This run uses the ASAP7 PDK with modified .lib files. The gates' delay, capacitance and power values were changed, so the results differ from those of the original ASAP7. The other PDK files (.lef, .gds, wire RC) are unchanged.

[src/rtl/pic_pkg.sv]
// Shared types and bit positions for the 8259A-style PIC bus/command front-end.
// Optional poll support is enabled by defining PIC_POLL_EN.
package pic_pkg;

    typedef enum logic [2:0] {
        WAIT_ICW1,
        ICW2,
        ICW3,
        ICW4,
        READY
    } pic_state_e;

    // ICW1 bit positions
    localparam int ICW1_IC4  = 0;
    localparam int ICW1_SNGL = 1;
    localparam int ICW1_ID   = 4;

    // OCW3 bit positions
    localparam int OCW3_RIS  = 0;
    localparam int OCW3_RR   = 1;
    localparam int OCW3_P    = 2;
    localparam int OCW3_SMM  = 5;
    localparam int OCW3_ESMM = 6;

    // Poll response: {I, 4'b0, level}. IR0 is the highest priority.
    function automatic logic [7:0] poll_word(input logic [7:0] pend);
        logic [7:0] w;
        w = 8'h00;
        for (int i = 7; i >= 0; i--) begin
            if (pend[i]) w = {1'b1, 4'b0000, 3'(i)};
        end
        return w;
    endfunction

endpackage

[src/rtl/pic_bus_sync.sv]
// Falling-edge detection of the CPU write/read strobes, sampled on clk.
// Each strobe pulses for exactly one cycle per falling edge.
module pic_bus_sync (
    input  logic clk,
    input  logic rst_n,
    input  logic wr_n,
    input  logic rd_n,
    output logic wr_stb,
    output logic rd_stb
);

    logic wr_n_q;
    logic rd_n_q;

    // NOTE: sequential state uses non-blocking assignments so every flop samples pre-edge values.
    always_ff @(posedge clk or negedge rst_n) begin
        if (!rst_n) begin
            wr_n_q <= 1'b1;
            rd_n_q <= 1'b1;
        end else begin
            wr_n_q <= wr_n;
            rd_n_q <= rd_n;
        end
    end

    assign wr_stb = wr_n_q & ~wr_n;
    assign rd_stb = rd_n_q & ~rd_n;

endmodule

[src/rtl/pic_bus_ctrl.sv]
// 8259A-style PIC bus front-end: ICW1..ICW4 init FSM, OCW1..3 decode and read-back/vector bus.
// Define PIC_POLL_EN to add OCW3 poll-command support.
module pic_bus_ctrl
    import pic_pkg::*;
#(
    parameter int NUM_IRQ = 8,
    parameter int VEC_W   = 8
) (
    input  logic               clk,
    input  logic               rst_n,
    input  logic               cs_n,
    input  logic               wr_n,
    input  logic               rd_n,
    input  logic               a0,
    input  logic [7:0]         din,
    input  logic [NUM_IRQ-1:0] irr,
    input  logic [NUM_IRQ-1:0] isr,
    input  logic               iv_valid,
    input  logic [VEC_W-1:0]   iv_data,
    output logic [7:0]         dout,
    output logic               dout_oe,
    output logic               init_done,
    output logic [7:0]         icw1_q,
    output logic [7:0]         icw2_q,
    output logic [7:0]         icw3_q,
    output logic [7:0]         icw4_q,
    output logic [NUM_IRQ-1:0] imr,
    output logic [7:0]         ocw2_q,
    output logic               ocw2_stb,
    output logic               rd_sel_isr,
    output logic               smm
);

    pic_state_e state_q;
    logic       wr_stb;
    logic       rd_stb;
    logic       wr_acc;
    logic       icw1_cmd;
    logic [7:0] dout_d;
`ifdef PIC_POLL_EN
    logic       poll_q;
`endif

    pic_bus_sync u_sync (
        .clk    (clk),
        .rst_n  (rst_n),
        .wr_n   (wr_n),
        .rd_n   (rd_n),
        .wr_stb (wr_stb),
        .rd_stb (rd_stb)
    );

    assign wr_acc   = wr_stb & ~cs_n;
    assign icw1_cmd = wr_acc & ~a0 & din[ICW1_ID];

    // Read data is captured once per rd_n fall from pre-write register values; a vector always wins.
    always_comb begin
        dout_d = dout;
        if (iv_valid) begin
            dout_d = 8'(iv_data);
        end else if (rd_stb && !cs_n) begin
            if (a0) dout_d = 8'(imr);
`ifdef PIC_POLL_EN
            else if (poll_q) dout_d = poll_word(8'(irr & ~imr));
`endif
            else if (rd_sel_isr) dout_d = 8'(isr);
            else dout_d = 8'(irr);
        end
    end

    always_ff @(posedge clk or negedge rst_n) begin
        if (!rst_n) begin
            state_q    <= WAIT_ICW1;
            icw1_q     <= 8'h00;
            icw2_q     <= 8'h00;
            icw3_q     <= 8'h00;
            icw4_q     <= 8'h00;
            imr        <= '0;
            ocw2_q     <= 8'h00;
            ocw2_stb   <= 1'b0;
            rd_sel_isr <= 1'b0;
            smm        <= 1'b0;
            init_done  <= 1'b0;
            dout       <= 8'h00;
            dout_oe    <= 1'b0;
`ifdef PIC_POLL_EN
            poll_q     <= 1'b0;
`endif
        end else begin
            dout     <= dout_d;
            dout_oe  <= (~cs_n & ~rd_n) | iv_valid;
            ocw2_stb <= 1'b0;
`ifdef PIC_POLL_EN
            if (rd_stb && !cs_n && !iv_valid && !a0) poll_q <= 1'b0;
`endif
            if (icw1_cmd) begin
                state_q    <= ICW2;
                icw1_q     <= din;
                imr        <= '0;
                smm        <= 1'b0;
                rd_sel_isr <= 1'b0;
                init_done  <= 1'b0;
                if (!din[ICW1_IC4]) icw4_q <= 8'h00;
`ifdef PIC_POLL_EN
                poll_q     <= 1'b0;
`endif
            end else if (wr_acc && a0) begin
                case (state_q)
                    ICW2: begin
                        icw2_q <= din;
                        if (!icw1_q[ICW1_SNGL]) begin
                            state_q <= ICW3;
                        end else if (icw1_q[ICW1_IC4]) begin
                            state_q <= ICW4;
                        end else begin
                            state_q   <= READY;
                            init_done <= 1'b1;
                        end
                    end
                    ICW3: begin
                        icw3_q <= din;
                        if (icw1_q[ICW1_IC4]) begin
                            state_q <= ICW4;
                        end else begin
                            state_q   <= READY;
                            init_done <= 1'b1;
                        end
                    end
                    ICW4: begin
                        icw4_q    <= din;
                        state_q   <= READY;
                        init_done <= 1'b1;
                    end
                    READY:   imr <= din[NUM_IRQ-1:0];
                    default: ;
                endcase
            end else if (wr_acc && state_q == READY) begin
                // Here a0=0 and din[4]=0, so din[3] alone separates OCW2 from OCW3.
                if (!din[3]) begin
                    ocw2_q   <= din;
                    ocw2_stb <= 1'b1;
                end else begin
                    if (din[OCW3_RR])   rd_sel_isr <= din[OCW3_RIS];
                    if (din[OCW3_ESMM]) smm        <= din[OCW3_SMM];
`ifdef PIC_POLL_EN
                    if (din[OCW3_P])    poll_q     <= 1'b1;
`endif
                end
            end
        end
    end

endmodule

[config.mk]
export PLATFORM = asap7
export DESIGN_NAME = pic_bus_ctrl
export DESIGN_NICKNAME = d
export VERILOG_FILES = /design/src/rtl/pic_pkg.sv /design/src/rtl/pic_bus_sync.sv /design/src/rtl/pic_bus_ctrl.sv
export SDC_FILE = /design/constraint.sdc
export NUM_CORES = 1
export LEC_CHECK = 0
export BC_NLDM_LIB_FILES = /design/modified/asap7sc7p5t_AO_RVT_FF_nldm_211120.lib /design/modified/asap7sc7p5t_INVBUF_RVT_FF_nldm_220122.lib /design/modified/asap7sc7p5t_OA_RVT_FF_nldm_211120.lib /design/modified/asap7sc7p5t_SIMPLE_RVT_FF_nldm_211120.lib /design/modified/asap7sc7p5t_SEQ_RVT_FF_nldm_220123.lib
export BUFFER_PORTS_ARGS = -buffer_cell BUFx3_ASAP7_75t_R
export CORE_UTILIZATION = 45
export CORNER = BC
export CTS_CLUSTER_SIZE = 12
export DETAILED_ROUTE_END_ITERATION = 12
export PLACE_DENSITY = 0.78
export SYNTH_ARGS = -nofsm -noshare
export SYNTH_HDL_FRONTEND = slang
export SYNTH_SLANG_ARGS = --single-unit
[constraint.sdc]
# times in ps, capacitances in fF
create_clock -name clk -period 190 [get_ports clk]
set_clock_uncertainty 10 [all_clocks]
set_input_delay 19 -clock clk [delete_from_list [all_inputs] [get_ports clk]]
set_output_delay 19 -clock clk [all_outputs]
set_load 1 [all_outputs]
[asap7_excerpts/config.mk]
# Some lines of asap7/config.mk
# The design's config.mk overrides what is set with ?=.
export DONT_USE_CELLS          = *x1p*_ASAP7* *xp*_ASAP7*
export DONT_USE_CELLS          += SDF* ICG*
export IO_PLACER_H             ?= M4
export IO_PLACER_V             ?= M5
export PLACE_DENSITY ?= 0.60
export MIN_ROUTING_LAYER       ?= M2
export MIN_CLK_ROUTING_LAYER   ?= M4
export MAX_ROUTING_LAYER       ?= M7
[asap7_excerpts/tech.lef]
# Some lines of asap7/lef/asap7_tech_1x_201209.lef
LAYER M1
  TYPE ROUTING ;
  DIRECTION VERTICAL ;
  PITCH 0.036 ;
  WIDTH 0.018 ;
END M1
LAYER M2
  TYPE ROUTING ;
  DIRECTION HORIZONTAL ;
  WIDTH 0.018 ;
  PITCH 0.045 0.036 ;
END M2
LAYER M3
  TYPE ROUTING ;
  DIRECTION VERTICAL ;
  PITCH 0.036 ;
  WIDTH 0.018 ;
END M3
LAYER M4
  TYPE ROUTING ;
  DIRECTION HORIZONTAL ;
  PITCH 0.048 ;
  WIDTH 0.024 ;
END M4
LAYER M5
  TYPE ROUTING ;
  DIRECTION VERTICAL ;
  PITCH 0.048 ;
  WIDTH 0.024 ;
END M5
LAYER M6
  TYPE ROUTING ;
  DIRECTION HORIZONTAL ;
  PITCH 0.064 ;
  WIDTH 0.032 ;
END M6
LAYER M7
  TYPE ROUTING ;
  DIRECTION VERTICAL ;
  PITCH 0.064 ;
  WIDTH 0.032 ;
  TYPE ROUTING ;
  DIRECTION VERTICAL ;
END M7
# Some lines of asap7/lef/asap7sc7p5t_28_R_1x_220121a.lef
SITE asap7sc7p5t
  CLASS CORE ;
  SIZE 0.054 BY 0.270 ;
END asap7sc7p5t
[asap7_excerpts/setRC.tcl]
# Some lines of asap7/setRC.tcl
# Resistance in kohm and capacitance in fF, per um of wire. Final timing uses extracted values instead.
set_layer_rc -layer M2 -resistance 4.62311E-02 -capacitance 1.84542E-01
set_layer_rc -layer M3 -resistance 3.63251E-02 -capacitance 1.53955E-01
set_layer_rc -layer M4 -resistance 2.03083E-02 -capacitance 1.89434E-01
set_layer_rc -layer M5 -resistance 1.93005E-02 -capacitance 1.71593E-01
set_layer_rc -layer M6 -resistance 1.18619E-02 -capacitance 1.76146E-01
set_layer_rc -layer M7 -resistance 1.25311E-02 -capacitance 1.47030E-01
set_wire_rc -signal -resistance 3.23151E-02 -capacitance 1.73323E-01
set_wire_rc -clock -resistance 5.13971E-02 -capacitance 1.44549E-01
[asap7_excerpts/modified/cells.lib]
/* modified .lib (not the original values) */
/* An excerpt, not the whole library; the values are the modified ones that the flow read. It holds,
   for a selection of cell families, the type with the most instances after synthesis of the first
   run. It also covers part of the worst setup path after layout of the first run. Delay tables are
   given for some arcs of that path, cut to the rows and columns near its slews and loads. The other
   tables are samples, cut to their first index points. Units and nominal conditions, the same in
   each file, are given once. Other cells, attributes and tables are omitted. */
/* /design/modified/asap7sc7p5t_AO_RVT_FF_nldm_211120.lib (modified) */
library (asap7sc7p5t_AO_RVT_FF_nldm_211120) {
  delay_model : table_lookup;
  capacitive_load_unit (1,ff);
  leakage_power_unit : "1pW";
  time_unit : "1ps";
  voltage_unit : "1V";
  nom_voltage : 0.77;
  lu_table_template (delay_template_7x7_x1) {
    variable_1 : input_net_transition;
    variable_2 : total_output_net_capacitance;
  }
  cell (AO21x1_ASAP7_75t_R) {
    area : 0.08748;
    leakage_power () {
      value : 75.4539;
    }
    pin (Y) {
      direction : output;
      function : "(A1 * A2) + (B)";
      max_capacitance : 46.08;
      timing () {
        related_pin : "A1";
        timing_sense : positive_unate;
        timing_type : combinational;
        cell_rise (delay_template_7x7_x1) {
          index_1 ("5, 10");
          index_2 ("0.72, 1.44");
          values ( \
            "7.99858, 9.47414", \
            "8.5681, 10.0461" \
          );
        }
      }
    }
    pin (A1) {
      direction : input;
      capacitance : 0.706809;
    }
    pin (A2) {
      direction : input;
      capacitance : 0.722957;
    }
    pin (B) {
      direction : input;
      capacitance : 0.723288;
    }
  }
}
/* /design/modified/asap7sc7p5t_INVBUF_RVT_FF_nldm_220122.lib (modified) */
library (asap7sc7p5t_INVBUF_RVT_FF_nldm_211120) {
  lu_table_template (delay_template_7x7_x1) {
    variable_1 : input_net_transition;
    variable_2 : total_output_net_capacitance;
  }
  power_lut_template (power_template_7x7_x1) {
    variable_1 : input_transition_time;
    variable_2 : total_output_net_capacitance;
  }
  cell (BUFx2_ASAP7_75t_R) {
    area : 0.0729;
    leakage_power () {
      value : 57.4059;
    }
    pin (Y) {
      direction : output;
      function : "A";
      max_capacitance : 92.16;
      timing () {
        related_pin : "A";
        timing_sense : positive_unate;
        timing_type : combinational;
        cell_rise (delay_template_7x7_x1) {
          index_1 ("5, 10");
          index_2 ("1.44, 2.88");
          values ( \
            "8.21312, 9.69331", \
            "9.2, 10.6764" \
          );
        }
      }
    }
    pin (A) {
      direction : input;
      capacitance : 0.444322;
    }
  }
  cell (INVx1_ASAP7_75t_R) {
    area : 0.04374;
    leakage_power () {
      value : 38.8133;
    }
    pin (Y) {
      direction : output;
      function : "!A";
      max_capacitance : 46.08;
      timing () {
        related_pin : "A";
        timing_sense : negative_unate;
        timing_type : combinational;
        cell_rise (delay_template_7x7_x1) {
          index_1 ("5, 10");
          index_2 ("0.72, 1.44");
          values ( \
            "3.91253, 5.40021", \
            "5.02593, 6.66703" \
          );
        }
      }
      internal_power () {
        related_pin : "A";
        rise_power (power_template_7x7_x1) {
          index_1 ("5, 10");
          index_2 ("0.72, 1.44");
          values ( \
            "0.168603, 0.173646", \
            "0.162336, 0.165371" \
          );
        }
      }
    }
    pin (A) {
      direction : input;
      capacitance : 0.64953;
    }
  }
}
/* /design/modified/asap7sc7p5t_OA_RVT_FF_nldm_211120.lib (modified) */
library (asap7sc7p5t_OA_RVT_FF_nldm_211120) {
  lu_table_template (delay_template_7x7_x1) {
    variable_1 : input_net_transition;
    variable_2 : total_output_net_capacitance;
  }
  cell (OA21x2_ASAP7_75t_R) {
    area : 0.10206;
    leakage_power () {
      value : 89.9787;
    }
    pin (Y) {
      direction : output;
      function : "(A1 * B) + (A2 * B)";
      max_capacitance : 92.16;
      timing () {
        related_pin : "A2";
        timing_sense : positive_unate;
        timing_type : combinational;
        cell_fall (delay_template_7x7_x1) {
          index_1 ("20, 40, 80");
          index_2 ("1.44, 2.88");
          values ( \
            "24.9067, 27.7683", \
            "30.3946, 33.3754", \
            "38.3167, 41.4454" \
          );
        }
      }
    }
    pin (A1) {
      direction : input;
      capacitance : 0.513236;
    }
    pin (A2) {
      direction : input;
      capacitance : 0.538247;
    }
    pin (B) {
      direction : input;
      capacitance : 0.528146;
    }
  }
}
/* /design/modified/asap7sc7p5t_SIMPLE_RVT_FF_nldm_211120.lib (modified) */
library (asap7sc7p5t_SIMPLE_RVT_FF_nldm_250407) {
  lu_table_template (delay_template_7x7) {
    variable_1 : input_net_transition;
    variable_2 : total_output_net_capacitance;
  }
  power_lut_template (power_template_7x7) {
    variable_1 : input_transition_time;
    variable_2 : total_output_net_capacitance;
  }
  cell (AND2x2_ASAP7_75t_R) {
    area : 0.08748;
    cell_leakage_power : 63.0588;
    leakage_power () {
      value : 63.0588;
    }
    pin (Y) {
      direction : output;
      function : "(A * B)";
      max_capacitance : 92.16;
    }
    pin (A) {
      direction : input;
      capacitance : 0.503319;
    }
    pin (B) {
      direction : input;
      capacitance : 0.51354;
    }
  }
  cell (AND3x2_ASAP7_75t_R) {
    area : 0.10206;
    pin (Y) {
      direction : output;
      function : "(A * B * C)";
      max_capacitance : 92.16;
      timing () {
        related_pin : "C";
        timing_sense : positive_unate;
        timing_type : combinational;
        cell_rise (delay_template_7x7) {
          index_1 ("20, 40");
          index_2 ("11.52, 23.04, 46.08");
          values ( \
            "28.886, 40.4549, 63.0636", \
            "30.5376, 42.1387, 64.7365" \
          );
        }
      }
    }
    pin (A) {
      direction : input;
      capacitance : 0.582172;
    }
    pin (B) {
      direction : input;
      capacitance : 0.544978;
    }
    pin (C) {
      direction : input;
      capacitance : 0.574511;
    }
  }
  cell (NAND2x1_ASAP7_75t_R) {
    area : 0.08748;
    cell_leakage_power : 80.3251;
    leakage_power () {
      value : 80.3251;
    }
    pin (Y) {
      direction : output;
      function : "(!A) + (!B)";
      max_capacitance : 46.08;
      timing () {
        related_pin : "A";
        timing_sense : negative_unate;
        timing_type : combinational;
        cell_rise (delay_template_7x7) {
          index_1 ("5, 10");
          index_2 ("0.72, 1.44, 2.88");
          values ( \
            "7.98759, 10.0499, 14.0588", \
            "9.6758, 11.7504, 15.7866" \
          );
        }
      }
      internal_power () {
        related_pin : "B";
        rise_power (power_template_7x7) {
          index_1 ("5, 10");
          index_2 ("0.72, 1.44");
          values ( \
            "0.290071, 0.317141", \
            "0.264562, 0.288048" \
          );
        }
      }
    }
    pin (A) {
      direction : input;
      capacitance : 0.895553;
    }
    pin (B) {
      direction : input;
      capacitance : 0.896856;
    }
  }
  cell (NOR2x1_ASAP7_75t_R) {
    area : 0.08748;
    cell_leakage_power : 48.1665;
    leakage_power () {
      value : 48.1665;
    }
    pin (Y) {
      direction : output;
      function : "(!A * !B)";
      max_capacitance : 46.08;
    }
    pin (A) {
      direction : input;
      capacitance : 1.03497;
    }
    pin (B) {
      direction : input;
      capacitance : 1.04898;
    }
  }
  cell (NOR3x1_ASAP7_75t_R) {
    area : 0.16038;
    pin (Y) {
      direction : output;
      function : "(!A * !B * !C)";
      max_capacitance : 46.08;
      timing () {
        related_pin : "A";
        timing_sense : negative_unate;
        timing_type : combinational;
        cell_rise (delay_template_7x7) {
          index_1 ("5, 10, 20");
          index_2 ("2.88, 5.76");
          values ( \
            "12.189, 19.5998", \
            "13.5297, 20.9741", \
            "16.3684, 23.8367" \
          );
        }
      }
    }
    pin (A) {
      direction : input;
      capacitance : 1.36347;
    }
    pin (B) {
      direction : input;
      capacitance : 1.32667;
    }
    pin (C) {
      direction : input;
      capacitance : 1.28934;
    }
  }
  cell (NOR3x2_ASAP7_75t_R) {
    area : 0.2916;
    pin (Y) {
      direction : output;
      function : "(!A * !B * !C)";
      max_capacitance : 92.16;
      timing () {
        related_pin : "B";
        timing_sense : negative_unate;
        timing_type : combinational;
        cell_fall (delay_template_7x7) {
          index_1 ("40, 80");
          index_2 ("2.88, 5.76, 11.52");
          values ( \
            "18.5123, 23.2823, 31.101", \
            "24.1701, 30.2403, 40.4119" \
          );
        }
      }
    }
    pin (A) {
      direction : input;
      capacitance : 2.75545;
    }
    pin (B) {
      direction : input;
      capacitance : 2.69367;
    }
    pin (C) {
      direction : input;
      capacitance : 2.50029;
    }
  }
  cell (OR4x1_ASAP7_75t_R) {
    area : 0.10206;
    cell_leakage_power : 38.9254;
    leakage_power () {
      value : 38.9254;
    }
    pin (Y) {
      direction : output;
      function : "(A) + (B) + (C) + (D)";
      max_capacitance : 46.08;
      timing () {
        related_pin : "A";
        timing_sense : positive_unate;
        timing_type : combinational;
        cell_rise (delay_template_7x7) {
          index_1 ("5, 10");
          index_2 ("0.72, 1.44");
          values ( \
            "6.34353, 7.6533", \
            "7.24991, 8.56126" \
          );
        }
      }
    }
    pin (A) {
      direction : input;
      capacitance : 0.716054;
    }
    pin (B) {
      direction : input;
      capacitance : 0.668873;
    }
    pin (C) {
      direction : input;
      capacitance : 0.667444;
    }
    pin (D) {
      direction : input;
      capacitance : 0.687183;
    }
  }
  cell (TIEHIx1_ASAP7_75t_R) {
    area : 0.04374;
    cell_leakage_power : 0.553501;
    leakage_power () {
      value : 0.553501;
    }
    pin (H) {
      direction : output;
      function : "1";
    }
  }
}
/* /design/modified/asap7sc7p5t_SEQ_RVT_FF_nldm_220123.lib (modified) */
library (asap7sc7p5t_SEQ_RVT_FF_nldm_220123) {
  lu_table_template (delay_template_7x7) {
    variable_1 : input_net_transition;
    variable_2 : total_output_net_capacitance;
  }
  power_lut_template (passive_power_template_7x1) {
    variable_1 : input_transition_time;
  }
  cell (DFFASRHQNx1_ASAP7_75t_R) {
    area : 0.37908;
    leakage_power () {
      value : 122.029;
    }
    pin (QN) {
      direction : output;
      function : "IQN";
      max_capacitance : 46.08;
      timing () {
        related_pin : "CLK";
        timing_sense : non_unate;
        timing_type : rising_edge;
        cell_fall (delay_template_7x7) {
          index_1 ("5, 10, 20");
          index_2 ("1.44, 2.88");
          values ( \
            "25.4776, 29.4567", \
            "26.4461, 30.4255", \
            "28.2076, 32.1924" \
          );
        }
      }
    }
    pin (CLK) {
      direction : input;
      capacitance : 0.447805;
      internal_power () {
        when : "(!D * !RESETN * !SETN * !QN)";
        rise_power (passive_power_template_7x1) {
          index_1 ("5, 10");
          values ( \
            "0.52182, 0.51427" \
          );
        }
      }
    }
    pin (D) {
      direction : input;
      capacitance : 0.554852;
    }
    pin (RESETN) {
      direction : input;
      capacitance : 0.714589;
    }
    pin (SETN) {
      direction : input;
      capacitance : 1.03637;
    }
    ff (IQN,IQNN) {
      clear : "!SETN";
      clocked_on : "CLK";
      next_state : "!D";
      preset : "!RESETN";
    }
  }
}
(results with the modified .lib)
After elaboration in Yosys (flattened, before gate mapping)
Index checks and enable logic that the tools add are counted.
Cells by class
  equality and inequality tests: 7
  multiplexer cells: 35
  bitwise gates (word level): 14
  reduce and logical (&&, ||, !) cells: 22
Operators by type and width (count)
  8-bit 2-to-1 mux: 11
  1-bit 2-to-1 mux: 18
  2-bit nonzero test: 8
  3-bit 2-to-1 mux: 4
  3-bit AND reduction: 4
  4-bit AND reduction: 3
  3-bit case mux with 3 select lines: 1
  1-bit inverter: 7
  1-bit AND: 6
  3-bit by 2-bit equality test with 1-bit output, second input constant: 2
  2-bit != test, second input constant: 2
  2-bit AND reduction: 2
  4-bit nonzero test: 1
  3-bit by 1-bit equality test with 1-bit output, second input constant: 1
  3-bit equality test, second input constant: 1
  1-bit logical AND: 3
  3-bit != test, second input constant: 1
  1-bit case mux with 3 select lines: 1
  1-bit logical NOT: 1
  1-bit bitwise OR: 1
Storage, ports and cells
  flip-flop bits (word level): 65
  output and inout port bits: 61
  word-level logic and storage cells: 93

Longest topological paths before layout
Gate-level depths: netlist of the first run.
  depth in word-level cells: 7
  gate-level depth with buffers: 7
  depth with buffers taken out: 4

By module
A second synthesis of the first run with hierarchy kept.
Unflattened totals
  cells, all modules: 346
  area, all modules: 49.441 um^2
By module, submodules not included
  pic_bus_ctrl: instances 1, cells an instance 341, area each 48.347 um^2, seq. area each 23.882 um^2
  pic_bus_sync: instances 1, cells an instance 5, area each 1.094 um^2, seq. area each 0.758 um^2

Worst setup path after synthesis of the first run
No wires, ideal clock.
  kind: register to register
  from: register u_sync.wr_n_q
  to: register imr[6]
  arrival: 119.8 ps
  path slack: 51.1 ps
  cell stages (with the launch flop): 7
  path buffers: 2
  period minus slack after synthesis: 138.9 ps
  cell sequence: DFFASRHQNx1 > OR3x2 > OR4x2 > BUFx12f > NAND2x2 > OA211x2 > BUFx6f
Between the ends
  word-level cells in the longest chain between the ends: 6
  elaborated cells between the ends (all ways): 9
  classes of those cells: 1 x mux; 4 x bitwise; 4 x reduce/logical
RTL lines
  start: declaration: line pic_bus_sync.sv:12  | logic wr_n_q;
  start signal: assignment: line pic_bus_sync.sv:21  | wr_n_q <= wr_n;
  1-bit AND *: line pic_bus_sync.sv:26  | assign wr_stb = wr_n_q & ~wr_n;
  1-bit AND *: line pic_bus_ctrl.sv:53  | assign wr_acc = wr_stb & ~cs_n;
  1-bit AND (2 in series): line pic_bus_ctrl.sv:54  | assign icw1_cmd = wr_acc & ~a0 & din[ICW1_ID];
  2-bit nonzero test (no source line)
  2-bit AND reduction (no source line)
  end signal: assignment: line pic_bus_ctrl.sv:134  | READY: imr <= din[NUM_IRQ-1:0];
  end: declaration: line pic_bus_ctrl.sv:27  | output logic [NUM_IRQ-1:0] imr,
Every way passes the cells marked *; elsewhere a longest branch is shown, timed or not.
A chain may end at the register's enable or synchronous reset.

Worst setup path after layout of the first run
  from: register u_sync.wr_n_q
  to: register ocw2_q[5]
Between the ends
  word-level cells in the longest chain between the ends: 6
  elaborated cells between the ends (all ways): 9
  classes of those cells: 6 x bitwise; 3 x reduce/logical
RTL lines
  1-bit AND *: line pic_bus_sync.sv:26
  1-bit AND *: line pic_bus_ctrl.sv:53
  1-bit AND (2 in series): line pic_bus_ctrl.sv:54
  1-bit inverter (no source line)
  4-bit AND reduction (no source line) *
  end signal: assignment: line pic_bus_ctrl.sv:140  | ocw2_q <= din;
  end: declaration: line pic_bus_ctrl.sv:28  | output logic [7:0] ocw2_q,
Marks and branches as above.

Use of the excerpt's cells after synthesis of the first run
Instances and area
  INVx1: count 68, area 2.974 um^2
  DFFASRHQNx1: count 65, area 24.640 um^2
  NAND2x1: count 38, area 3.324 um^2
  AO21x1: count 31, area 2.712 um^2
  OA21x2: count 28, area 2.858 um^2
  AND2x2: count 15, area 1.312 um^2
  BUFx2: count 14, area 1.021 um^2
  OR4x1: count 7, area 0.714 um^2
  NOR2x1: count 7, area 0.612 um^2
  NOR3x2: count 1, area 0.292 um^2
  NOR3x1: count 1, area 0.160 um^2
  AND3x2: count 1, area 0.102 um^2
  TIEHIx1: count 1, area 0.044 um^2
  types not in the excerpt (20): count 70, area 7.946 um^2
  total: count 347, area 48.712 um^2

Worst setup path after layout of the first run, arc by arc
Extracted parasitics: loads include the wires, and delays are computed at the effective capacitance, not at the whole load.
Start of the path
  kind: register to register
  clock arrival at the launching flip-flop: 25.8 ps
Arc by arc
  DFFASRHQNx1: arc CLK to QN, transitions rise to fall, input wire delay 0.0 ps, input slew 13.8 ps, fanout 2, load 2.26 fF, arc delay 29.3 ps
  NOR3x1: arc A to Y, transitions fall to rise, input wire delay 0.2 ps, input slew 15.3 ps, fanout 6, load 4.76 fF, arc delay 19.6 ps
  AND3x2: arc C to Y, transitions rise to rise, input wire delay 0.7 ps, input slew 34.2 ps, fanout 22, load 20.03 fF, arc delay 33.7 ps
  NOR3x2: arc B to Y, transitions rise to fall, input wire delay 8.7 ps, input slew 59.1 ps, fanout 8, load 5.76 fF, arc delay 26.5 ps
  OA21x2: arc A2 to Y, transitions fall to fall, input wire delay 0.4 ps, input slew 29.8 ps, fanout 1, load 0.68 fF, arc delay 26.1 ps
End of the path
  arrival: 170.9 ps
  required time: 204.3 ps
  path slack: 33.4 ps

(results with the modified .lib)
==> summary.txt, run 1 <==
Floorplan
  – Die X: 12.4 um
  – # IOs: 100
  – Initial core utilization: between 40% and 50%
  – Die Ht: 12.4 um
  – Die ar.: about 150 um2
  – Core ar.: around 110 um2
  – Std cell rows: 38

GRT
  – Vias in the first global route: 3471
  – First-pass GRT wire length: approximately 1700 um
  – Largest net degree at the start of global routing: 66
  – Grt total ovfl: 0
  – Global Route Usage Sum: under 10%

Clock tree
  – Post-CTS Resized: 0
  – Worst skew pair latency: 27 ps
  – TritonCTS clock tree: done
  – Clock transition at path regs: 15 ps
  – TritonCTS Sinks: 65
  – CTS buffer count: 9
  – Number of H-tree levels: 3
  – Clk buf depth: 2
  – CTS root buf: BUFx2

Detailed routing
  – Vias after detailed routing: ~3.7k
  – Detail Route Antenna Nets: 0
  – Routed length on M2: 364 um
  – DRT Pass-1 Iters: 3
  – Routed wire length: 1080 um
  – Post-route DRC: 0
  – Vias per cell: between 6 and 7
  – Wire length on M3: about 520 um
  – Initial DRC count: 88
  – Top routing layer used: M5
  – WL M4: 143 um
  – WL/cell: 1.79 um

Worst setup path
  – CP delay by family, top: simple AND/OR/NAND/NOR gates
  – CP Capture Type: register
  – Worst reg2reg path endpoint: ocw2_q[5]
  – R2R setup slack: 33 ps
  – Critical Path RT: just over 200 ps
  – Crit path to: ocw2_q[5]
  – Worst Path Buf+Inv: 0
  – Critical path origin: u_sync.wr_n_q
  – Nature of the critical path startpoint: register
  – Max stage delay on crit path: around 34 ps
  – Worst r2r src: u_sync.wr_n_q
  – Worst Path Arrival: approximately 170 ps
  – CP max FO: 22
  – Crit. path cell count: 4
  – Worst R2R Path Depth: 4
  – Crit-path cells: NOR3x1 -> AND3x2 -> NOR3x2 -> OA21x2
  – Critical-path top delay cell: AND3x2
  – Critical path start-end classification: register to register

Timing
  – RSZ-0062 raised after global routing: false
  – WHS: between 3 and 4 ps
  – Final hold vios: 0
  – Max Freq: between 6000 and 7000 MHz
  – Actual slew at the worst max-slew pin: 125 ps
  – Final Max Tran Viols: 0
  – Setup violations, final: 0
  – Setup TNS: 0 ps
  – Final Critical Period: 157 ps
  – Final worst-path cycle share: 82.4%
  – Slew Limit Headroom: between 60% and 70%

Yosys
  – Synth area leaders: DFFASRHQNx1 (51%), NAND2x1 (6.8%), INVx1 (6.1%), OA21x2 (5.9%), AO21x1 (5.6%)
  – Synth cell types: 33
  – Main synth FF type: DFFASRHQNx1
  – Yosys warns: 1
  – XOR/XNOR Fraction of Synth Area: 0%
  – Cell area after synthesis: 48.7 um2
  – Fraction of registers with async set/reset: 100%
  – Syn avg cell area: 0.140 um2
  – Main combinational cell family by area after synthesis: compound AO/OA/AOI/OAI gates
  – Post-synthesis sequential area ratio: between 50% and 60%
  – Cell taking the most area after synthesis: DFFASRHQNx1
  – Adder-cell share of the synthesized area: 0%
  – Mapped Cells: between 300 and 400
  – Simple-Gate Fraction of Synth Area: 17.4%
  – Compound-Gate Fraction of Synth Area: 20.4%
  – Yosys reg bits: between 60 and 70
  – Post-synth top area share: 50.6%

Place
  – IO buf count: between 90 and 100
  – DP HPWL: 784 um
  – Gp weighted congestion: 0.529

Final layout
  – Antenna fix cells: 0
  – Nets: between 500 and 600
  – Syn-to-layout area delta: 29.1%
  – Share of cells above drive strength 1: around 40%

Status
  – Status: completed

Power
  – Power Total: 2120 uW
  – Leakage power: 0.0239 uW
  – Worst VDD drop: between 10 and 15 mV
  – PwrDens: 33700 mW/mm2

Job
  – Max-cap violations: 0

Worst hold path
  – Hold Crit Class: input port to register
## cell type report
| type | instances | area, um2 |
|---|---|---|
| Fill cell | 560 | 43.5 |
| Sequential cell | 65 | 24.6 |
| Multi-Input combinational cell | 183 | 18.4 |
| Timing Repair Buffer | 125 | 10.6 |
| Inverter | 69 | 3.03 |
| Tie cell | 66 | 2.89 |
| Tap cell | 76 | 2.22 |
| Clock buffer | 10 | 0.758 |
| Clock inverter | 5 | 0.394 |
## power by group
| part | switching (uW) | internal [uW] | leakage, uW | total (uW) |
|---|---|---|---|---|
| Combinational | 260 | 491 | 0.0185 | 751 |
| Sequential | 113 | 985 | 0.00478 | 1100 |
| Clock | 177 | 93.9 | 0.000638 | 271 |
| Total | 551 | 1570 | 0.0239 | 2120 |
## routing by layer
layer  track usage, %  up-vias
M7                  0        -
M6                  0        0
M5               3.16        0
M4               3.39       55
M3               17.5      262
M2               19.2     1985
M1                  -     1387
## flip-flops by register name, indices dropped and copies added (netlist names)
name,flops
dout,8
icw1_q,8
icw2_q,8
icw3_q,8
icw4_q,8
imr,8
ocw2_q,7
state_q,3
dout_oe,1
init_done,1
ocw2_stb,1
rd_sel_isr,1
smm,1
u_sync.rd_n_q,1
u_sync.wr_n_q,1
## logic make-up (layout without fill, tap and decap cells)
logic type / after synthesis / after routing
buffers and inverters: 97 / 209
AO/OA/AOI/OAI: 95 / 95
AND/OR/NAND/NOR: 88 / 88
flip-flops: 65 / 65
other: 2 / 66
## how the worst min path moves through the flow
stage               startpoint             to  slack, ps  cells after the start
floorplan                rst_n  u_sync.rd_n_q         -7                      0
finish                    cs_n        dout_oe          4                      4
detailed placement        rd_n  u_sync.rd_n_q         10                      1
global route              rd_n  u_sync.rd_n_q          2                      4
CTS                     din[3]      icw4_q[3]        0.1                      3
global placement          rd_n  u_sync.rd_n_q         10                      1
## timing repair
action	4_1_cts	5_1_grt
setup buffers	0	0
hold endpoints to repair	34	7
hold buffers	20	6
## per-stage QoR
stage	util (%)	cell area, um2	cells	setup WS [ps]
global placement	56.3	59.9	558	40.5
floorplan	-	51.5	411	51.1
detailed placement	56.3	59.9	558	37.9
CTS	58.7	62.5	593	37.1
finish	59.1	62.9	599	33.4
global route	59.1	62.9	599	31.2
## synth_stat cells, drive strengths merged (2+ instances only)
master	instances
INV	69
OR3	6
NAND2	39
DFFASRHQN	65
BUF	28
AND2	15
AO22	7
OR2	2
OR5	3
AND3	2
AND5	2
NOR2	7
OA211	17
OAI21	9
OAI22	2
OA21	28
AO21	31
OR4	9
NOR3	2
## cell usage in the layout, fill, tap and decap left out, types with 3 or more instances in the layout
master and n:
TIEHIx1 65, OAI21x1 9, OR5x1 3, NAND2x1 38
DFFASRHQNx1 65, INVx4 3, OA21x2 28, BUFx3 99
NOR2x1 7, AND2x2 15, AO21x1 31, OR4x1 7
OA211x2 17, AO22x1 7, INVx1 68, BUFx2 35
## worst register-to-register path: cells and delay by family (launching register included)
family	cells	stage delay, ps
AO/OA/AOI/OAI	1	26
flip-flops	1	29
AND/OR/NAND/NOR	3	89
(Power assumes the default switching activity.)
==> run 2, diff against run 1 <==
==> constraint.sdc (replaced) <==
# times in ps, capacitances in fF
create_clock -name clk -period 150 [get_ports clk]
set_clock_uncertainty 10 [all_clocks]
set_input_delay 15 -clock clk [delete_from_list [all_inputs] [get_ports clk]]
set_output_delay 15 -clock clk [all_outputs]
set_load 1 [all_outputs]
(results with the modified .lib)
==> run 2 against run 1 <==
Compared with the run above:
- the run now ends with hold timing unresolved
- worst hold slack got worse by 4.4 ps
- sequential cell count unchanged
- sequential share of layout area shrank 0.78 points
- setup slack worse by 24 ps
- largest cell class unchanged
==> summary.txt, run 2 (synthesis gave the netlist of run 1 again) <==
Status
  – Status: finished with violations
  – Failing checks: hold timing

Detailed routing
  – Initial DRC count: 70
  – WL M4: between 100 and 150 um
  – Top routing layer used: M5
  – Wire length on M3: between 500 and 600 um
  – DRT Pass-1 Iters: 3
  – Vias per cell: 6.07
  – Routed wire length: between 1000 and 1500 um
  – Vias after detailed routing: around 3.7k
  – Detail Route Antenna Nets: 0
  – WL/cell: 1.77 um
  – Routed length on M2: 393 um
  – Post-route DRC: 0

GRT
  – Global Route Usage Sum: 8.88%
  – Vias in the first global route: approximately 3.6k
  – Largest net degree at the start of global routing: 47
  – Grt total ovfl: 0
  – First-pass GRT wire length: 1740 um

Worst setup path
  – Critical path start-end classification: register to register
  – CP max FO: 10
  – Worst R2R Path Depth: 4
  – Crit-path cells: OR3x2 -> OR5x1 -> NAND2x1 -> OA21x2
  – Max stage delay on crit path: around 36 ps
  – CP Capture Type: register
  – Nature of the critical path startpoint: register
  – Critical Path RT: 157 ps
  – Worst Path Arrival: 147 ps
  – Critical-path top delay cell: OR5x1

Power
  – Power Total: ~2700 uW
  – Worst VDD drop: around 13 mV
  – Leakage power: 0.0247 uW
  – PwrDens: 42700 mW/mm2

Place
  – Gp weighted congestion: 0.529
  – DP HPWL: 796 um
  – Placed instance count: between 500 and 600
  – IO buf count: 98

Final layout
  – Syn-to-layout area delta: 31.8%
  – Number of fill cells: 567
  – Non-Filler Instances: 613
  – Most frequent cells in the layout: BUFx3 (107), INVx1 (68), DFFASRHQNx1 (65), TIEHIx1 (65), BUFx2 (39)
  – Nets: 571
  – Share of cells above drive strength 1: 42.1%
  – Most common cell after layout, fill and taps aside: BUFx3
  – Antenna fix cells: 0
  – Final core utilization: 60.3%

Clock tree
  – Clock transition at path regs: 15 ps
  – TritonCTS clock tree: done
  – Clk buf depth: 2
  – Number of H-tree levels: 3
  – TritonCTS Sinks: 65
  – Worst skew pair latency: 26 ps
  – CTS buffer count: 9
  – CTS root buf: BUFx2

Timing
  – Final hold vios: 1
  – RSZ-0062 raised after global routing: false
  – Max Freq: 7130 MHz
  – Final Max Tran Viols: 0
  – Actual slew at the worst max-slew pin: 99.9 ps
  – Final Critical Period: around 140 ps
  – Setup violations, final: 0
  – Setup TNS: 0 ps
  – Slew Limit Headroom: 68.8%
  – Final worst-path cycle share: 93.5%
  – WHS: -0.690 ps

Floorplan
  – Initial core utilization: a little under half
  – Std cell rows: 38
  – Die ar.: 154 um2
  – # IOs: 100
  – Core ar.: 106 um2
  – Die Ht: ~12 um
  – Die X: 12.4 um

Job
  – Max-cap violations: 0

Worst hold path
  – Hold Crit Class: input port to async pin
==> run 2: cell count changes in the layout (fill, tap and decap cells not counted) <==
cell,delta
BUFx2,+4
INVx4,-1
BUFx3,+8
BUFx6f,+1
BUFx4f,+2
==> run 2: critical path, delay by kind of cell (launching register included) <==
kind | cells | cell delay [ps]
DFF | 1 | 30
AOI/OAI and AO/OA | 1 | 19
and+or+nand+nor | 3 | 70
==> run 2: power by group <==
part | internal, uW | switching (uW)
sequential | 1250 | 118
combinational | 646 | 359
clock | 148 | 220
==> run 2: cell type report <==
class / instances / area (um2) / area share (%)
sequential: 65 / 24.6 / 38.4
multi-input combinational: 183 / 18.4 / 28.7
timing repair buffer: 138 / 11.7 / 18.2
inverter: 69 / 3.03 / 4.73
tie: 66 / 2.89 / 4.50
tap: 76 / 2.22 / 3.45
clock buffer: 12 / 0.991 / 1.54
clock inverter: 4 / 0.306 / 0.477
==> run 2: final timing paths <==
check,start,endpoint,slack [ps]
setup / recovery,u_sync.wr_n_q,icw2_q[2],10
hold / removal,rst_n,u_sync.rd_n_q,-0.7
setup reg to reg,u_sync.wr_n_q,icw2_q[2],10
hold reg to reg,icw1_q[4],icw1_q[4],16
max in group asynchronous,rst_n,icw2_q[2],97
min in group clk,iv_data[5],dout[5],2
==> run 2: timing repair <==
action,4_1_cts,5_1_grt
resized for setup,0,0
endpoints found under the hold margin,79,2
hold buffers,28,2
setup buffers,0,0
==> run 2: routing by layer <==
metal	GRT usage (%)	up-vias
M1	-	1414
M2	20.4	1997
M3	17.2	256
M4	3.18	56
M5	3.05	0
M6	0	0
M7	0	-
==> run 2: metrics by stage <==
stage / instance area [um2] / setup WS, ps
floorplan: 51.5 / 11.1
global placement: 60.7 / 16.3
detailed placement: 60.7 / 13.3
CTS: 64.0 / 10.1
global route: 64.2 / 5.87
finish: 64.2 / 9.68
==> run 3, diff against run 2 <==
--- a/config.mk
+++ b/config.mk
@@ -7,6 +7,7 @@
 export LEC_CHECK = 0
 export BC_NLDM_LIB_FILES = /design/modified/asap7sc7p5t_AO_RVT_FF_nldm_211120.lib /design/modified/asap7sc7p5t_INVBUF_RVT_FF_nldm_220122.lib /design/modified/asap7sc7p5t_OA_RVT_FF_nldm_211120.lib /design/modified/asap7sc7p5t_SIMPLE_RVT_FF_nldm_211120.lib /design/modified/asap7sc7p5t_SEQ_RVT_FF_nldm_220123.lib
 export BUFFER_PORTS_ARGS = -buffer_cell BUFx3_ASAP7_75t_R
+export CORE_ASPECT_RATIO = 0.6
 export CORE_UTILIZATION = 45
 export CORNER = BC
 export CTS_CLUSTER_SIZE = 12
(results with the modified .lib)
==> run 3 against run 2 <==
Compared with the run above:
- the run now ends clean
- worst hold slack better by 1.6 ps
- critical path depth unchanged
- design area shrank 0.55%
- sequential power barely moved
- final cell count fell by 2.9%
- fmax fell by 1.6%
- setup slack lost 2.3 ps
- count of clock-buffer cells in the layout unchanged
- power grew 2.1%
- first-iteration DRC count increased by 40%
- combinational power about the same
- largest power group unchanged
- sequential share of layout area is 0.21 points higher
==> summary.txt, run 3 (synthesis gave the netlist of run 1 again) <==
Final layout
  – Most common cell after layout, fill and taps aside: BUFx3
  – Syn-to-layout area delta: 31.0%
  – Share of cells above drive strength 1: 42.1%
  – Most frequent cells in the layout: BUFx3 (109), INVx1 (68), DFFASRHQNx1 (65), TIEHIx1 (65), NAND2x1 (38)
  – Nets: 572
  – Antenna fix cells: 0

Timing
  – RSZ-0062 raised after global routing: false
  – Final Critical Period: 143 ps
  – Setup violations, final: 0
  – Final worst slack: 7.41 ps
  – Setup TNS: 0 ps
  – Actual slew at the worst max-slew pin: 54.4 ps
  – Max Freq: roughly 7000 MHz
  – Final Max Tran Viols: 0
  – Slew Limit Headroom: 83.0%
  – Final hold vios: 0
  – Final worst-path cycle share: 95.1%

Worst setup path
  – CP Capture Type: register
  – Critical Path RT: 159 ps
  – R2R setup slack: around 7.4 ps
  – Worst reg2reg path endpoint: imr[3]
  – Nature of the critical path startpoint: register
  – Worst R2R Path Depth: 4
  – Worst r2r src: state_q[1]
  – Worst Path Arrival: 151 ps
  – Critical path start-end classification: register to register
  – CP max FO: 16

Floorplan
  – Initial core utilization: 46.5%
  – Std cell rows: 29
  – Core ar.: ~100 um2
  – Die X: 15.4 um
  – Die ar.: 155 um2
  – # IOs: 100
  – Die Ht: 10.1 um

Clock tree
  – Clk buf depth: 2
  – CTS root buf: BUFx4
  – Worst skew pair latency: 28 ps
  – Number of H-tree levels: 3
  – CTS buffer count: 9
  – TritonCTS clock tree: done
  – TritonCTS Sinks: 65
  – Post-CTS Setup Inserts: 0
  – Clock transition at path regs: roughly 10 ps

Power
  – Leakage power: 0.0247 uW
  – Worst VDD drop: a little over 9 mV
  – PwrDens: 43800 mW/mm2

Status
  – Status: completed

Detailed routing
  – DRT Pass-1 Iters: 4
  – Post-route DRC: 0
  – Vias after detailed routing: 3842
  – Detail Route Antenna Nets: 0
  – Initial DRC count: 98
  – Vias per cell: 6.46
  – Routed wire length: 1120 um
  – WL/cell: 1.88 um

Worst hold path
  – Worst Hold Path EP: dout[4]
  – HP Start: iv_data[4]
  – Hold Crit Class: input port to register
  – Hold Path Depth: 3

Place
  – IO buf count: 98
  – Post-Place Worst Slack: 10.0 ps
  – DP HPWL: 814 um
  – Gp weighted congestion: 0.577

GRT
  – Grt total ovfl: 0
  – Global Route Usage Sum: 8.97%
  – Vias in the first global route: 3571
  – Largest net degree at the start of global routing: 26
  – First-pass GRT wire length: 1750 um

Job
  – Max-cap violations: 0
-- run 3: cell types whose count changed in the layout (fill, tap and decap cells not counted), sizes merged --
cell | previous run | this run
BUF | 150 | 151
INV | 73 | 72
-- run 3: critical path, cell delays in order, from the launching register on --
cell,delay (ps)
DFFASRHQNx1,35
NAND2x1,16
OR4x2,34
NAND2x1,12
OA211x2,24
-- run 3: per-stage QoR --
step	cell area, um2	util (%)	total power, uW	cells	hold WS [ps]
after global placement	60.2	57.4	2370	550	6.25
final	63.8	60.9	2800	595	0.939
after global routing	63.8	60.9	2870	595	0.455
after detailed placement	60.2	57.4	2380	550	6.24
after CTS	63.8	60.8	2800	594	0.445
after floorplan	51.5	-	2080	411	-11.2
-- run 3: area by class of cell --
cell class	count	area [um2]
repair buffers	139	11.7
well taps	58	1.69
tie cells	66	2.89
fillers	592	41.0
multi-input cells	183	18.4
flip-flops and latches	65	24.6
inverters	69	3.03
clock inverters	3	0.190
clock buffers	12	1.25
-- run 3: how the worst max path moves through the flow --
stage                     endpoint  cells past startpoint           from  slack, ps
after global placement      imr[3]                      4     state_q[1]         14
final                       imr[3]                      4     state_q[1]          7
after CTS                   imr[3]                      4     state_q[1]          9
after detailed placement    imr[3]                      4     state_q[1]         10
after floorplan             imr[6]                      6  u_sync.wr_n_q         11
after global routing        imr[3]                      4     state_q[1]          4
-- run 3: layer usage --
| layer | wire, um | global-route usage, % | part of all wire [%] |
|---|---|---|---|
| M2 | 437 | 21.8 | 39 |
| M3 | 490 | 16.1 | 44 |
| M4 | 145 | 3.91 | 13 |
| M5 | 44 | 2.42 | 3.9 |
| M6 | 0 | 0 | 0 |
| M7 | 0 | 0 | 0 |
-- run 3: power by group --
| part | switching [uW] | internal (uW) | leakage, uW |
|---|---|---|---|
| clock network | 207 | 207 | 0.000753 |
| logic | 362 | 646 | 0.0192 |
| registers | 120 | 1250 | 0.00478 |
| total | 689 | 2110 | 0.0247 |
-- run 3: repair_timing --
action,in CTS,in global routing
gates resized for setup,0,0
hold endpoints to repair,75,1
hold buffers,29,1
